### src/rtl/writeback_arbiter.sv
// -----------------------------------------------------------------------------
// writeback_arbiter
//
// Write-side master for the register file. Merges single-cycle ALU results and
// handshaked load results onto the file's single write port. ALU results always
// win the port; load results wait in a small FIFO. A buffered load is cancelled
// (killed) when a later ALU result targets the same register, so the register
// file never sees an older load overwrite a younger ALU result.
//
// Parameters
//   WIDTH       data width, matches the register file
//   DEPTH       load FIFO entries, power of two, >= 2
//
// Ports
//   clk         clock, all state updates on the rising edge
//   rst         asynchronous, active-low reset
//   alu_valid   ALU result present this cycle (no backpressure)
//   alu_rd      ALU destination register
//   alu_data    ALU result
//   ld_valid    load result offered
//   ld_ready    FIFO can accept a load
//   ld_rd       load destination register
//   ld_data     load result
//   rd_addr     register-file write address (registered)
//   write_data  register-file write data (registered)
//   regWrite    register-file write enable (registered)
//   ld_empty    FIFO holds no entries
// -----------------------------------------------------------------------------
module writeback_arbiter #(
    parameter int WIDTH = 32,
    parameter int DEPTH = 2
) (
    input  logic             clk,
    input  logic             rst,
    input  logic             alu_valid,
    input  logic [4:0]       alu_rd,
    input  logic [WIDTH-1:0] alu_data,
    input  logic             ld_valid,
    output logic             ld_ready,
    input  logic [4:0]       ld_rd,
    input  logic [WIDTH-1:0] ld_data,
    output logic [4:0]       rd_addr,
    output logic [WIDTH-1:0] write_data,
    output logic             regWrite,
    output logic             ld_empty
);

    // Pointer width; DEPTH is a power of two so pointers wrap naturally.
    localparam int AW = $clog2(DEPTH);
    // Count must represent 0..DEPTH inclusive.
    localparam int CW = AW + 1;

    // ------------------------------------------------------------------
    // FIFO state
    // ------------------------------------------------------------------
    logic [AW-1:0]    r_wptr;
    logic [AW-1:0]    r_rptr;
    logic [CW-1:0]    r_count;
    logic [DEPTH-1:0] r_kill;
    logic [4:0]       r_fifo_rd   [DEPTH];
    logic [WIDTH-1:0] r_fifo_data [DEPTH];

    // Registered write-port outputs
    logic             r_reg_write;
    logic [4:0]       r_rd_addr;
    logic [WIDTH-1:0] r_write_data;

    // ------------------------------------------------------------------
    // Combinational control
    // ------------------------------------------------------------------
    logic             w_alu_live;
    logic             w_fifo_nonempty;
    logic             w_push;
    logic             w_pop;
    logic             w_head_writes;
    logic [AW-1:0]    w_slot_offset [DEPTH];
    logic [DEPTH-1:0] w_kill_hit;

    // Writes to x0 are meaningless, so an ALU result aimed at x0 is no request.
    assign w_alu_live      = alu_valid && (alu_rd != 5'd0);
    assign w_fifo_nonempty = (r_count != '0);

    // Gating with rst keeps the load source stalled for the whole reset window.
    assign ld_ready = rst && (r_count < CW'(DEPTH));
    assign ld_empty = (r_count == '0);

    assign w_push = ld_valid && ld_ready;
    // An accepted ALU result owns the write port, so the FIFO cannot drain.
    assign w_pop  = !w_alu_live && w_fifo_nonempty;

    // A popped head only reaches the port if it survived and is not aimed at x0.
    assign w_head_writes = !r_kill[r_rptr] && (r_fifo_rd[r_rptr] != 5'd0);

    // Mark every occupied entry whose destination matches the live ALU write.
    // An entry is occupied when its distance from the read pointer (modulo
    // DEPTH) is below the current count. The slot receiving a push on the same
    // edge is unoccupied here, so a same-edge load is treated as younger.
    always_comb begin
        // NOTE: every always_comb output gets a default before any conditional
        // logic, so no path leaves it unassigned and no latch is inferred.
        w_kill_hit = '0;
        for (int i = 0; i < DEPTH; i++) begin
            w_slot_offset[i] = AW'(i) - r_rptr;
            w_kill_hit[i]    = w_alu_live
                               && ({1'b0, w_slot_offset[i]} < r_count)
                               && (r_fifo_rd[i] == alu_rd);
        end
    end

    // ------------------------------------------------------------------
    // FIFO control state: pointers, count and kill bits
    // ------------------------------------------------------------------
    // NOTE: sequential state uses non-blocking assignments so every register
    // samples the pre-edge values, independent of statement order.
    always_ff @(posedge clk or negedge rst) begin
        if (!rst) begin
            r_wptr  <= '0;
            r_rptr  <= '0;
            r_count <= '0;
            r_kill  <= '0;
        end else begin
            if (w_push) begin
                r_wptr <= r_wptr + AW'(1);
            end
            if (w_pop) begin
                r_rptr <= r_rptr + AW'(1);
            end

            unique case ({w_push, w_pop})
                2'b10:   r_count <= r_count + CW'(1);
                2'b01:   r_count <= r_count - CW'(1);
                default: r_count <= r_count;
            endcase

            for (int i = 0; i < DEPTH; i++) begin
                if (w_kill_hit[i]) begin
                    r_kill[i] <= 1'b1;
                end
            end
            // A freshly pushed entry always starts alive.
            if (w_push) begin
                r_kill[r_wptr] <= 1'b0;
            end
        end
    end

    // ------------------------------------------------------------------
    // FIFO payload storage
    // ------------------------------------------------------------------
    // NOTE: the payload array is deliberately not reset; an entry is only
    // ever read after a push has written it, and the count/kill state that
    // qualifies it is reset above.
    always_ff @(posedge clk) begin
        if (w_push) begin
            r_fifo_rd[r_wptr]   <= ld_rd;
            r_fifo_data[r_wptr] <= ld_data;
        end
    end

    // ------------------------------------------------------------------
    // Write-port selection: ALU first, then FIFO head, else idle.
    // Address and data hold whenever no write is issued.
    // ------------------------------------------------------------------
    always_ff @(posedge clk or negedge rst) begin
        if (!rst) begin
            r_reg_write  <= 1'b0;
            r_rd_addr    <= '0;
            r_write_data <= '0;
        end else if (w_alu_live) begin
            r_reg_write  <= 1'b1;
            r_rd_addr    <= alu_rd;
            r_write_data <= alu_data;
        end else if (w_fifo_nonempty) begin
            // The head is consumed even when killed; only the write is dropped.
            r_reg_write <= w_head_writes;
            if (w_head_writes) begin
                r_rd_addr    <= r_fifo_rd[r_rptr];
                r_write_data <= r_fifo_data[r_rptr];
            end
        end else begin
            r_reg_write <= 1'b0;
        end
    end

    assign regWrite   = r_reg_write;
    assign rd_addr    = r_rd_addr;
    assign write_data = r_write_data;

endmodule

### config.mk
export PLATFORM = ihp-sg13g2
export DESIGN_NAME = writeback_arbiter
export DESIGN_NICKNAME = d
export VERILOG_FILES = /design/src/rtl/writeback_arbiter.sv
export SDC_FILE = /design/constraint.sdc
export NUM_CORES = 1
export LEC_CHECK = 0
export BUFFER_PORTS_ARGS = -buffer_cell sg13g2_buf_1
export CAP_MARGIN = 20
export CORE_MARGIN = 20
export CORE_UTILIZATION = 60
export DETAILED_ROUTE_END_ITERATION = 7
export GPL_TIMING_DRIVEN = 0
export PLACE_DENSITY = 0.86
export SLEW_MARGIN = 20
export SYNTH_ARGS = -nofsm -noshare
export SYNTH_HDL_FRONTEND = slang
export SYNTH_SLANG_ARGS = --single-unit
### constraint.sdc
create_clock -name clk -period 2 [get_ports clk]
set_clock_uncertainty 0.15 [all_clocks]
set_input_delay 0.1 -clock clk [delete_from_list [all_inputs] [get_ports clk]]
set_output_delay 0.1 -clock clk [all_outputs]
set_load 0.1 [all_outputs]
After elaboration in Yosys (flattened, before gate mapping)
Memory sizes are Yosys's and may differ from the RTL's. Index checks and enable logic that the tools add are counted.

Output and inout bits: 40. Flip-flop bits (word level): 44. Memory bits (read-only): 0. Bits of input ports: 78. Memories: 2. Bits in writable memories: 74. Logic and storage cells: 65. Latch bits: 0.

Memory list: r_fifo_data (depth 2, width 32, rd ports 1, clocked after Yosys merged registers in 0, wr ports 1, line 61) `logic [WIDTH-1:0] r_fifo_data [DEPTH];`; r_fifo_rd (depth 2, width 5, rd ports 3, clocked after Yosys merged registers in 0, wr ports 1, line 60) `logic [4:0] r_fifo_rd [DEPTH];`.

Shift-type cells: 0. Reduce and logical (&&, ||, !) cells: 20. Divide/modulo/power cells: 0. Add/sub/neg operators: 6. Multiplexer cells: 18. Multipliers: 0. Bitwise gates (word level): 2. Magnitude comparators: 6. Eq/ne operators: 4.

Operators with widths (count): $mux W32 (3); $mux W5 (3); $eq A5 B5 Y1 (2); $logic_and A1 B1 Y1 (10); $reduce_bool A5 Y1 (2); $mux W1 (9); $reduce_bool A2 Y1 (4); $lt A1 B2 Y1 (2); $lt A1 B2 Y1 const B (2); $pmux W2 S2 (1); $add A1 B1 Y1 const B (2); $add A2 B1 Y2 const B (1); $and A2 B2 Y2 (1); $eq A2 B1 Y1 const B (1); $eq A2 B2 Y1 const B (1); $logic_not A1 Y1 (2); $logic_not A2 Y1 (1); $lt A2 B2 Y1 const B (1); $mux W2 (1); $not A2 Y2 (1); $reduce_and A2 Y1 (1); $sub A1 B1 Y1 const A (2); $sub A2 B1 Y2 const B (1); $demux W1 S1 (1); $ge A1 B1 Y1 const B (1).

Logic depth before layout (Yosys ltp)
Gate-level depths: netlist of run 1.

Word-level depth: 7. Depth in mapped cells: 8. Depth with buffers taken out: 5.

Worst setup path after synthesis of run 1
No wires, ideal clock.

Path type: reg-to-reg. Start point: register r_count[1]. End point: register r_rd_addr[0], in the netlist rd_addr[0]. Arrival time: 1187 ps. Required time: 1730 ps. Library setup time: 120 ps. Cell stages (with the launch flop): 9. Path slack: 542 ps. Path buffers: 3. Cell sequence: dfrbpq_1 buf_2 nor2_2 nor2_1 o21ai_1 nand2_2 buf_8 buf_16 mux2_1.

Cells in the longest elaborated chain, start to end: 3.

RTL lines: start, declared (line 58) `logic [CW-1:0] r_count;`; start signal, assigned (line 130) `2'b10: r_count <= r_count + CW'(1);`; start signal, assigned (line 131) `2'b01: r_count <= r_count - CW'(1);`; start signal, assigned (line 132) `default: r_count <= r_count;`; $reduce_bool A2 Y1 (line 81) `assign w_fifo_nonempty = (r_count != '0);`; $reduce_bool A2 Y1 (no source line); $reduce_and A2 Y1 (no source line); end signal, assigned (line 171) `r_rd_addr <= alu_rd;`; end signal, assigned (line 177) `r_rd_addr <= r_fifo_rd[r_rptr];`; end, declared (line 65) `logic [4:0] r_rd_addr;`.

Every way passes these cells. A chain may end at the register's enable or synchronous reset.

Worst setup path after layout of run 1
Start point: input port rst. End point: memory r_fifo_data[0][12].

Cells in the longest elaborated chain, start to end: 4.

RTL lines: start, declared (line 34) `input logic rst,`; $logic_and A1 B1 Y1 (line 84) `assign ld_ready = rst && (r_count < CW'(DEPTH));`; $logic_and A1 B1 Y1 (line 87) `assign w_push = ld_valid && ld_ready;`; $mux W1 (line 154) `if (w_push) begin`; $mux W1 (not written as such) (line 156) `r_fifo_data[r_wptr] <= ld_data;`; end, declared (line 61).

Every way passes these cells.

==> results of run 1 <==
==> cells in the mapped netlist <==
cell type,number
nand2_2,1
a21oi_1,42
a21o_1,1
nor2_2,1
nor2_1,9
a22oi_1,1
nor3_1,3
buf_1,8
buf_2,12
tiehi,1
nand2_1,40
buf_4,4
nor4_2,2
xnor2_1,10
xor2_1,3
nand4_1,2
mux2_1,112
o21ai_1,41
nor2b_1,40
buf_8,5
dfrbpq_1,118
buf_16,2
and2_1,1
nand3_1,1
inv_1,2
==> registers in the layout, summed over array words and instances (netlist names) <==
name	cells
r_fifo_rd	10
r_fifo_data	64
r_rptr	1
r_kill	2
r_wptr	1
write_data	32
regWrite	1
r_count	2
rd_addr	5
==> final timing paths <==
check / start / end / slack (ns) / cells after the start
min in group clk: ld_rd[1] / r_fifo_rd[1][1] / 0.10 / 3
max in group asynchronous: rst / r_wptr / 1.26 / 3
worst min-delay path: rst / write_data[3] / 0.08 / 3
worst min register to register: r_kill[0] / r_kill[0] / 0.15 / 2
worst max register to register: r_count[1] / r_fifo_data[0][12] / 0.11 / 7
worst max-delay path: rst / r_fifo_data[0][12] / 0.06 / 10
==> power by group <==
group / switching (mW) / internal, mW
registers: 0.503 / 4.74
logic: 2.37 / 1.39
clock network: 0.776 / 1.20
total: 3.65 / 7.33
==> kinds of logic after synthesis <==
group / synth area share (%)
AO/OA/AOI/OAI: 7.70
XOR/XNOR: 1.87
buffers and inverters: 4.41
flip-flops: 57.3
multiplexers: 20.2
other: 0.0720
AND/OR/NAND/NOR: 8.44
==> worst max-delay path: cells and delay by family <==
| family | cells | cell delay (ns) |
|---|---|---|
| buffers and inverters | 7 | 1.33 |
| AND/OR/NAND/NOR | 2 | 0.42 |
| multiplexers | 1 | 0.24 |
==> stage by stage <==
step                util, %  hold WS, ns  instance area, um2
floorplan                 -       0.0470               10600
global placement       71.2        0.124               11500
detailed placement     72.8        0.124               11700
CTS                    86.9       0.0785               14000
global route           87.0       0.0824               14000
finish                 87.0       0.0850               14000
==> area by class of cell <==
type / instances / share of cell area, %
Buffer: 31 / 3.10
Clock buffer: 49 / 6.11
Clock inverter: 10 / 0.389
Inverter: 2 / 0.0777
Multi-Input combinational cell: 310 / 27.5
Sequential cell: 118 / 41.3
Tie cell: 74 / 3.83
Timing Repair Buffer: 237 / 17.7
==> repair_timing <==
action,in CTS,in global routing
setup buffers,0,0
hold buffers,83,0
gates resized for setup,2,4
endpoints found under the setup margin,31,22
endpoints found under the hold margin,122,0
==> metal layers <==
layer,GRT usage (%),up-vias
Metal4,1.23,7
Metal3,18.0,269
Metal5,0,-
Metal2,36.3,2474
Metal1,-,2353
==> qor.csv, run 1 <==
metric,value,unit
Clock Tree Buf Depth,3,
Worst-Margin Slew,0.442,ns
Worst Path Arrival,2.09,ns
RSZ-0062 raised after global routing,no,
final hold violations,0,
Layout fillers,452,
Tmin final,1.94,ns
worst hold path class,in -> async,
final wirelength,27800,um
syn avg cell area,21.8,um2
yosys warns,1,
Sink Count,118,
"most common cell after layout, fill and taps aside",buf_1,
first-pass GRT wire length,41800,um
Tap Count,0,
power per cell area,784,mW/mm2
Tcrit/Tclk final,96.9,%
final net count,901,
initial drt markers,318,
ANT cells,0,
Area Growth Syn to Fin,38.9,%
Tot Pwr,11.0,mW
GRT Resource Usage Total,13.3,%
Netlist cell types,25,
detailed placer's ending HPWL,17400,um
die height,170,um
Root Driver,buf_4,
sequential area share after synthesis,57.3,%
Post-Syn Area,0.0101,mm2
WL Metal2,14900,um
row count,33,
TritonRoute pass-1 iters,5,
Setup WS pre-CTS,-0.466,ns
largest net degree at the start of global routing,17,
IO Count,118,
CTS tree,done,
Max Freq,516,MHz
Reg area,0.00578,mm2
Total Neg Setup Slack,0,ns
Max IR drop VDD,13.3,mV
setup violators final,0,
wire length on Metal3,10800,um
DRC,0,
max-fanout violation count,1,
Detail Route Antenna Nets,0,
Core Region,0.0161,mm2
Synth top area share,57.3,%
"Cell Count, Final, Fillers Out",831,
# H-tree levels,5,
slowest cell on the critical path,buf_1,
max layer used,Metal5,
initial antenna violation count,0,
Max Cap Viol,0,
leakage power,272,nW
crit start category,input port,
Buffers on Ports,117,
Final Max Slew Viols,0,
clock input transition at the sequential cells of the worst setup and hold paths,0.04,ns
"commonest non-fill, non-tap cells in the layout","buf_1, dfrbpq_1, mux2_1",
required time worst endpoint,2.15,ns
worst skew pair latency,0.43,ns
crit-path max FO,8,
multi-input combinational cell area,0.00385,mm2
Worst slew margin,82.4,%
Worst path max stage delay,0.26,ns
full die area,0.0288,mm2
Most common cell on crit path,buf_1,
gp weighted congestion,0.545,
Avg WL per Cell,33.5,um
vias in the first global route,5270,
Metal4 routed WL,2060,um
critical-path cell list,buf_1 -> buf_1 -> buf_1 -> nand2_1 -> nor3_1 -> buf_2 -> buf_1 -> buf_4 -> buf_1 -> mux2_1,
Setup crit end kind,register,
via count,5103,
share of layout cells above drive strength 1,9.87,%
vias per cell,6.14,
failing checks,max-fanout violations,
status,"finished, violations left",
Initial Util,62.6,%
Setup CP Type,in -> reg,
Setup WS post-layout,0.0611,ns
Die Wd,170,um
Num CTS Buffers,49,
Synth area leader,dfrbpq_1,
dominant cells by area after synthesis,"dfrbpq_1, mux2_1, a21oi_1",
Yosys reg bits,118,
Post-Place Cells,689,
Mapped Cells,462,
grt total ovfl,0,
(Power assumes the default switching activity.)
==> run 2: changes to the inputs <==
SETUP_SLACK_MARGIN = 0.5   (was not set)
==> qor.csv, run 2 (same netlist as run 1, synthesis figures left out) <==
metric,value,unit
"commonest non-fill, non-tap cells in the layout","buf_1, dfrbpq_1, mux2_1",
Core Region,0.0161,mm2
Worst-Margin Slew,0.452,ns
Final Max Slew Viols,0,
IO Count,118,
Largest Register,r_fifo_data,
setup violators final,0,
Num CTS Buffers,49,
ANT cells,0,
R2R Setup Slk,0.49,ns
max-fanout violation count,1,
Avg WL per Cell,35.6,um
RSZ-0062 raised after global routing,yes,
clock input transition at the sequential cells of the worst setup and hold paths,0.04,ns
power per cell area,783,mW/mm2
Setup WS post-layout,0.495,ns
full die area,0.0288,mm2
Setup CP Type,reg -> reg,
worst hold path class,in -> reg,
max reg flops,64,
Tmin final,1.51,ns
required time worst endpoint,2.15,ns
multi-input combinational cell area,0.00388,mm2
final hold violations,0,
Worst R2R Start,r_rptr,
Tcrit/Tclk final,75.3,%
"Cell Count, Final, Fillers Out",841,
initial antenna violation count,0,
Clock Tree Buf Depth,3,
Worst R2R End,write_data[11],
Die Wd,170,um
CTS tree,done,
Detail Route Antenna Nets,0,
Buffers on Ports,117,
status,"finished, violations left",
leakage power,269,nW
min-delay src,rst,
Setup crit end kind,register,
Post-Place Cells,689,
final wirelength,29900,um
die height,170,um
vias in the first global route,5298,
Tap Count,0,
worst skew pair latency,0.43,ns
Sink Count,118,
grt total ovfl,0,
via count,5332,
worst min-delay path endpoint,r_wptr,
Max Cap Viol,0,
crit start category,register,
crit-path max FO,8,
detailed placer's ending HPWL,17400,um
first-pass GRT wire length,41300,um
Layout Utilization,89.3,%
Worst slew margin,82.0,%
Initial Util,62.6,%
Root Driver,buf_4,
Worst Reg-to-Reg Cells,11,
final net count,911,
row count,33,
Setup WS pre-CTS,-0.466,ns
# H-tree levels,5,
Reg area,0.00578,mm2
initial drt markers,354,
largest net degree at the start of global routing,17,
"most common cell after layout, fill and taps aside",buf_1,
share of layout cells above drive strength 1,12.8,%
Worst Path Arrival,1.66,ns
GRT Resource Usage Total,13.1,%
Layout fillers,372,
Max Freq,664,MHz
failing checks,max-fanout violations,
TritonRoute pass-1 iters,5,
hold depth,6,
gp weighted congestion,0.545,
Area Growth Syn to Fin,42.7,%
vias per cell,6.34,
DRC,0,
Max IR drop VDD,7.12,mV
-- run 2: metrics by stage --
step / total power, mW / setup TNS [ns] / cell area, um2 / hold WS, ns
after global placement: 8.48 / -30.94 / 11500 / 0.124
after floorplan: 7.88 / 0 / 10600 / 0.0470
after detailed placement: 8.72 / -15.45 / 11700 / 0.124
final: 11.3 / 0 / 14400 / 0.0595
after CTS: 10.8 / 0 / 14200 / -0.266
after global routing: 11.6 / 0 / 14400 / 0.0531
-- run 2: cell type report --
type                       instances  share of cell area [%]
multi-input combinational        310                    26.9
clock buffer                      49                    5.96
clock inverter                    10                   0.379
buffer                            31                    3.05
inverter                           2                  0.0757
sequential                       118                    40.2
tie                               74                    3.73
timing repair buffer             247                    19.6
-- run 2: routing by layer --
metal / track usage [%] / wire length, um / vias to the layer above
Metal5: 0 / 0 / -
Metal4: 1.10 / 2590 / 0
Metal3: 18.2 / 11400 / 341
Metal2: 35.4 / 15900 / 2615
Metal1: - / - / 2376
-- run 2: report_power, final --
group          internal, mW  switching [mW]
clock                  1.20           0.774
combinational          1.55            2.48
sequential             4.74           0.524
-- run 2: worst max path at each step --
stage / from / end / slack (ns) / cells after the start
floorplan: r_count[1] / rd_addr[0] / 0.54 / 8
global placement: rst / r_fifo_data[0][3] / -0.48 / 6
detailed placement: rst / r_fifo_data[1][14] / -0.47 / 12
CTS: r_count[1] / r_fifo_data[1][30] / 0.47 / 9
global route: r_rptr / write_data[11] / 0.43 / 11
finish: r_rptr / write_data[11] / 0.49 / 11
-- run 2: timing repair --
action,in CTS,in global routing
pin swaps,3,3
resized for setup,32,20
endpoints found under the setup margin,97,64
setup buffers,3,5
hold endpoints to repair,121,2
hold buffers,84,1
-- run 2: critical path, stage by stage, from the launching register on --
cell      delay, ns
dfrbpq_2       0.19
buf_8          0.08
buf_16         0.07
nor4_2         0.13
a21oi_2        0.07
o21ai_1        0.12
nand2_2        0.10
buf_8          0.09
buf_16         0.08
buf_16         0.07
buf_16         0.08
mux2_1         0.15
==> run 3: changes to the inputs <==
CORE_UTILIZATION = 50   (was 60)
PLACE_DENSITY = 0.76   (was 0.86)
clock period = 1.3 ns   (was 2 ns; I/O delays follow)
==> qor.csv, run 3 (same netlist as run 1, synthesis figures left out) <==
metric,value,unit
status,"finished, violations left",
failing checks,"negative hold slack, max-fanout violations, negative setup slack",
ANT cells,0,
CTS tree,done,
final hold violations,2,
Max Freq,607,MHz
Metal4 routed WL,5170,um
Max Cap Viol,0,
final wirelength,40400,um
clock input transition at the sequential cells of the worst setup and hold paths,0.03,ns
share of layout cells above drive strength 1,25.6,%
leakage power,352,nW
Final Max Slew Viols,0,
Buffers on Ports,117,
Reg area,0.00586,mm2
worst hold path class,in -> reg,
max-fanout violation count,1,
IO Count,118,
setup violators final,112,
Worst Reg-to-Reg Cells,14,
Worst-Margin Slew,0.302,ns
GRT Resource Usage Total,13.3,%
Root Driver,buf_8,
Max IR drop VDD,67.8,mV
RSZ-0062 raised after global routing,yes,
Tot Pwr,23.8,mW
initial antenna violation count,0,
min-delay src,ld_valid,
initial drt markers,627,
Tap Count,0,
detailed placer's ending HPWL,16600,um
Area Growth Syn to Fin,85.6,%
Avg WL per Cell,43.6,um
# H-tree levels,5,
Detail Route Antenna Nets,0,
gp weighted congestion,0.534,
TritonRoute pass-1 iters,5,
WL Metal2,20400,um
Tmin final,1.65,ns
worst skew pair latency,0.37,ns
Num CTS Buffers,49,
Core Region,0.0193,mm2
full die area,0.0331,mm2
required time worst endpoint,1.39,ns
"Cell Count, Final, Fillers Out",928,
Largest Register,r_fifo_data,
Total Neg Setup Slack,-16.97,ns
"most common cell after layout, fill and taps aside",buf_1,
Post-Place Cells,689,
grt total ovfl,0,
Sink Count,118,
"commonest non-fill, non-tap cells in the layout","buf_1, mux2_1, buf_16",
Die Wd,182,um
Worst R2R End,r_count[0],
first-pass GRT wire length,48200,um
Worst slew margin,88.0,%
vias per cell,6.80,
multi-input combinational cell area,0.00394,mm2
max reg flops,64,
Setup CP Type,reg -> reg,
crit-path max FO,4,
wire length on Metal3,14800,um
Clock Tree Buf Depth,3,
hold_buf cts,78,
DRC,0,
largest net degree at the start of global routing,17,
die height,182,um
R2R Setup Slk,-0.35,ns
Tcrit/Tclk final,127,%
row count,36,
worst min-delay path endpoint,r_count[1],
final net count,998,
Setup WS post-layout,-0.347,ns
Worst R2R Start,r_count[1],
Setup crit end kind,register,
power per cell area,1270,mW/mm2
via count,6314,
Min Hold Slack,-0.177,ns
hold depth,3,
vias in the first global route,5775,
Initial Util,52.3,%
Layout fillers,208,
Setup WS pre-CTS,-1.41,ns
crit start category,register,
Worst Path Arrival,1.74,ns
run 3: cell types whose count changed in the layout (fill, tap and decap cells not counted), moves of 2 or more:
| cell | previous run | this run |
|---|---|---|
| dfrbpq_1 | 117 | 77 |
| nor2_2 | 2 | 6 |
| buf_8 | 22 | 64 |
| buf_2 | 22 | 15 |
| nor2b_1 | 39 | 37 |
| nor2b_2 | 1 | 3 |
| dfrbpq_2 | 1 | 41 |
| a21oi_2 | 1 | 6 |
| a21oi_1 | 41 | 36 |
| buf_4 | 48 | 4 |
| nor2_1 | 8 | 4 |
| dlygate4sd3_1 | 85 | 77 |
| buf_1 | 144 | 161 |
| buf_16 | 6 | 92 |
run 3: layout make-up:
cell class                 count  area share [%]
inverter                       2          0.0582
sequential                   118            31.3
timing repair buffer         334            32.4
tie                           74            2.87
clock buffer                  49            8.04
clock inverter                10           0.291
multi-input combinational    310            21.0
buffer                        31            4.01
run 3: power breakdown:
| group | total (mW) | switching, mW | internal [mW] |
|---|---|---|---|
| Combinational | 9.82 | 4.51 | 5.31 |
| Sequential | 8.61 | 1.18 | 7.43 |
| Clock | 5.38 | 1.71 | 3.67 |
run 3: worst max path at each step:
| stage | depth (start not counted) | startpoint | slack (ns) | endpoint |
|---|---|---|---|---|
| 3_5_place_dp | 13 | rst | -1.41 | r_fifo_data[1][22] |
| 5_1_grt | 14 | r_count[1] | -0.43 | r_count[0] |
| 3_3_place_gp | 8 | rst | -1.15 | r_fifo_data[1][27] |
| 6_report | 14 | r_count[1] | -0.35 | r_count[0] |
| 4_1_cts | 11 | r_rptr | -0.12 | write_data[8] |
| 2_1_floorplan | 8 | r_count[1] | -0.11 | rd_addr[0] |
run 3: repair_timing:
action                                  in CTS  in global routing
endpoints found under the setup margin     164                165
pin swaps                                   13                  8
endpoints found under the hold margin      126                  2
setup buffers                               65                 37
resized for setup                          338                 44
run 3: worst max-delay path, cell delays in order (launching register included):
cell	delay [ns]
dfrbpq_2	0.19
buf_8	0.08
nor2_2	0.07
buf_1	0.10
buf_1	0.10
buf_1	0.10
buf_1	0.08
buf_1	0.07
buf_1	0.08
buf_1	0.07
buf_1	0.07
buf_1	0.07
buf_2	0.09
a22oi_1	0.10
nand2_1	0.09
run 3: layer usage:
metal	vias to the layer above	global-route usage, %	share of wire [%]
Metal5	-	0	0.089
Metal3	556	18.1	37
Metal1	2565	-	-
Metal4	6	1.85	13
Metal2	3187	35.4	50
run 3: metrics by stage:
stage / instance area (um2) / hold WS [ns] / util [%]
floorplan: 10700 / 0.0120 / -
global placement: 11500 / 0.118 / 59.8
detailed placement: 11800 / 0.123 / 61.2
CTS: 17900 / -0.214 / 93.1
global route: 18700 / -0.208 / 97.1
finish: 18700 / -0.177 / 97.1
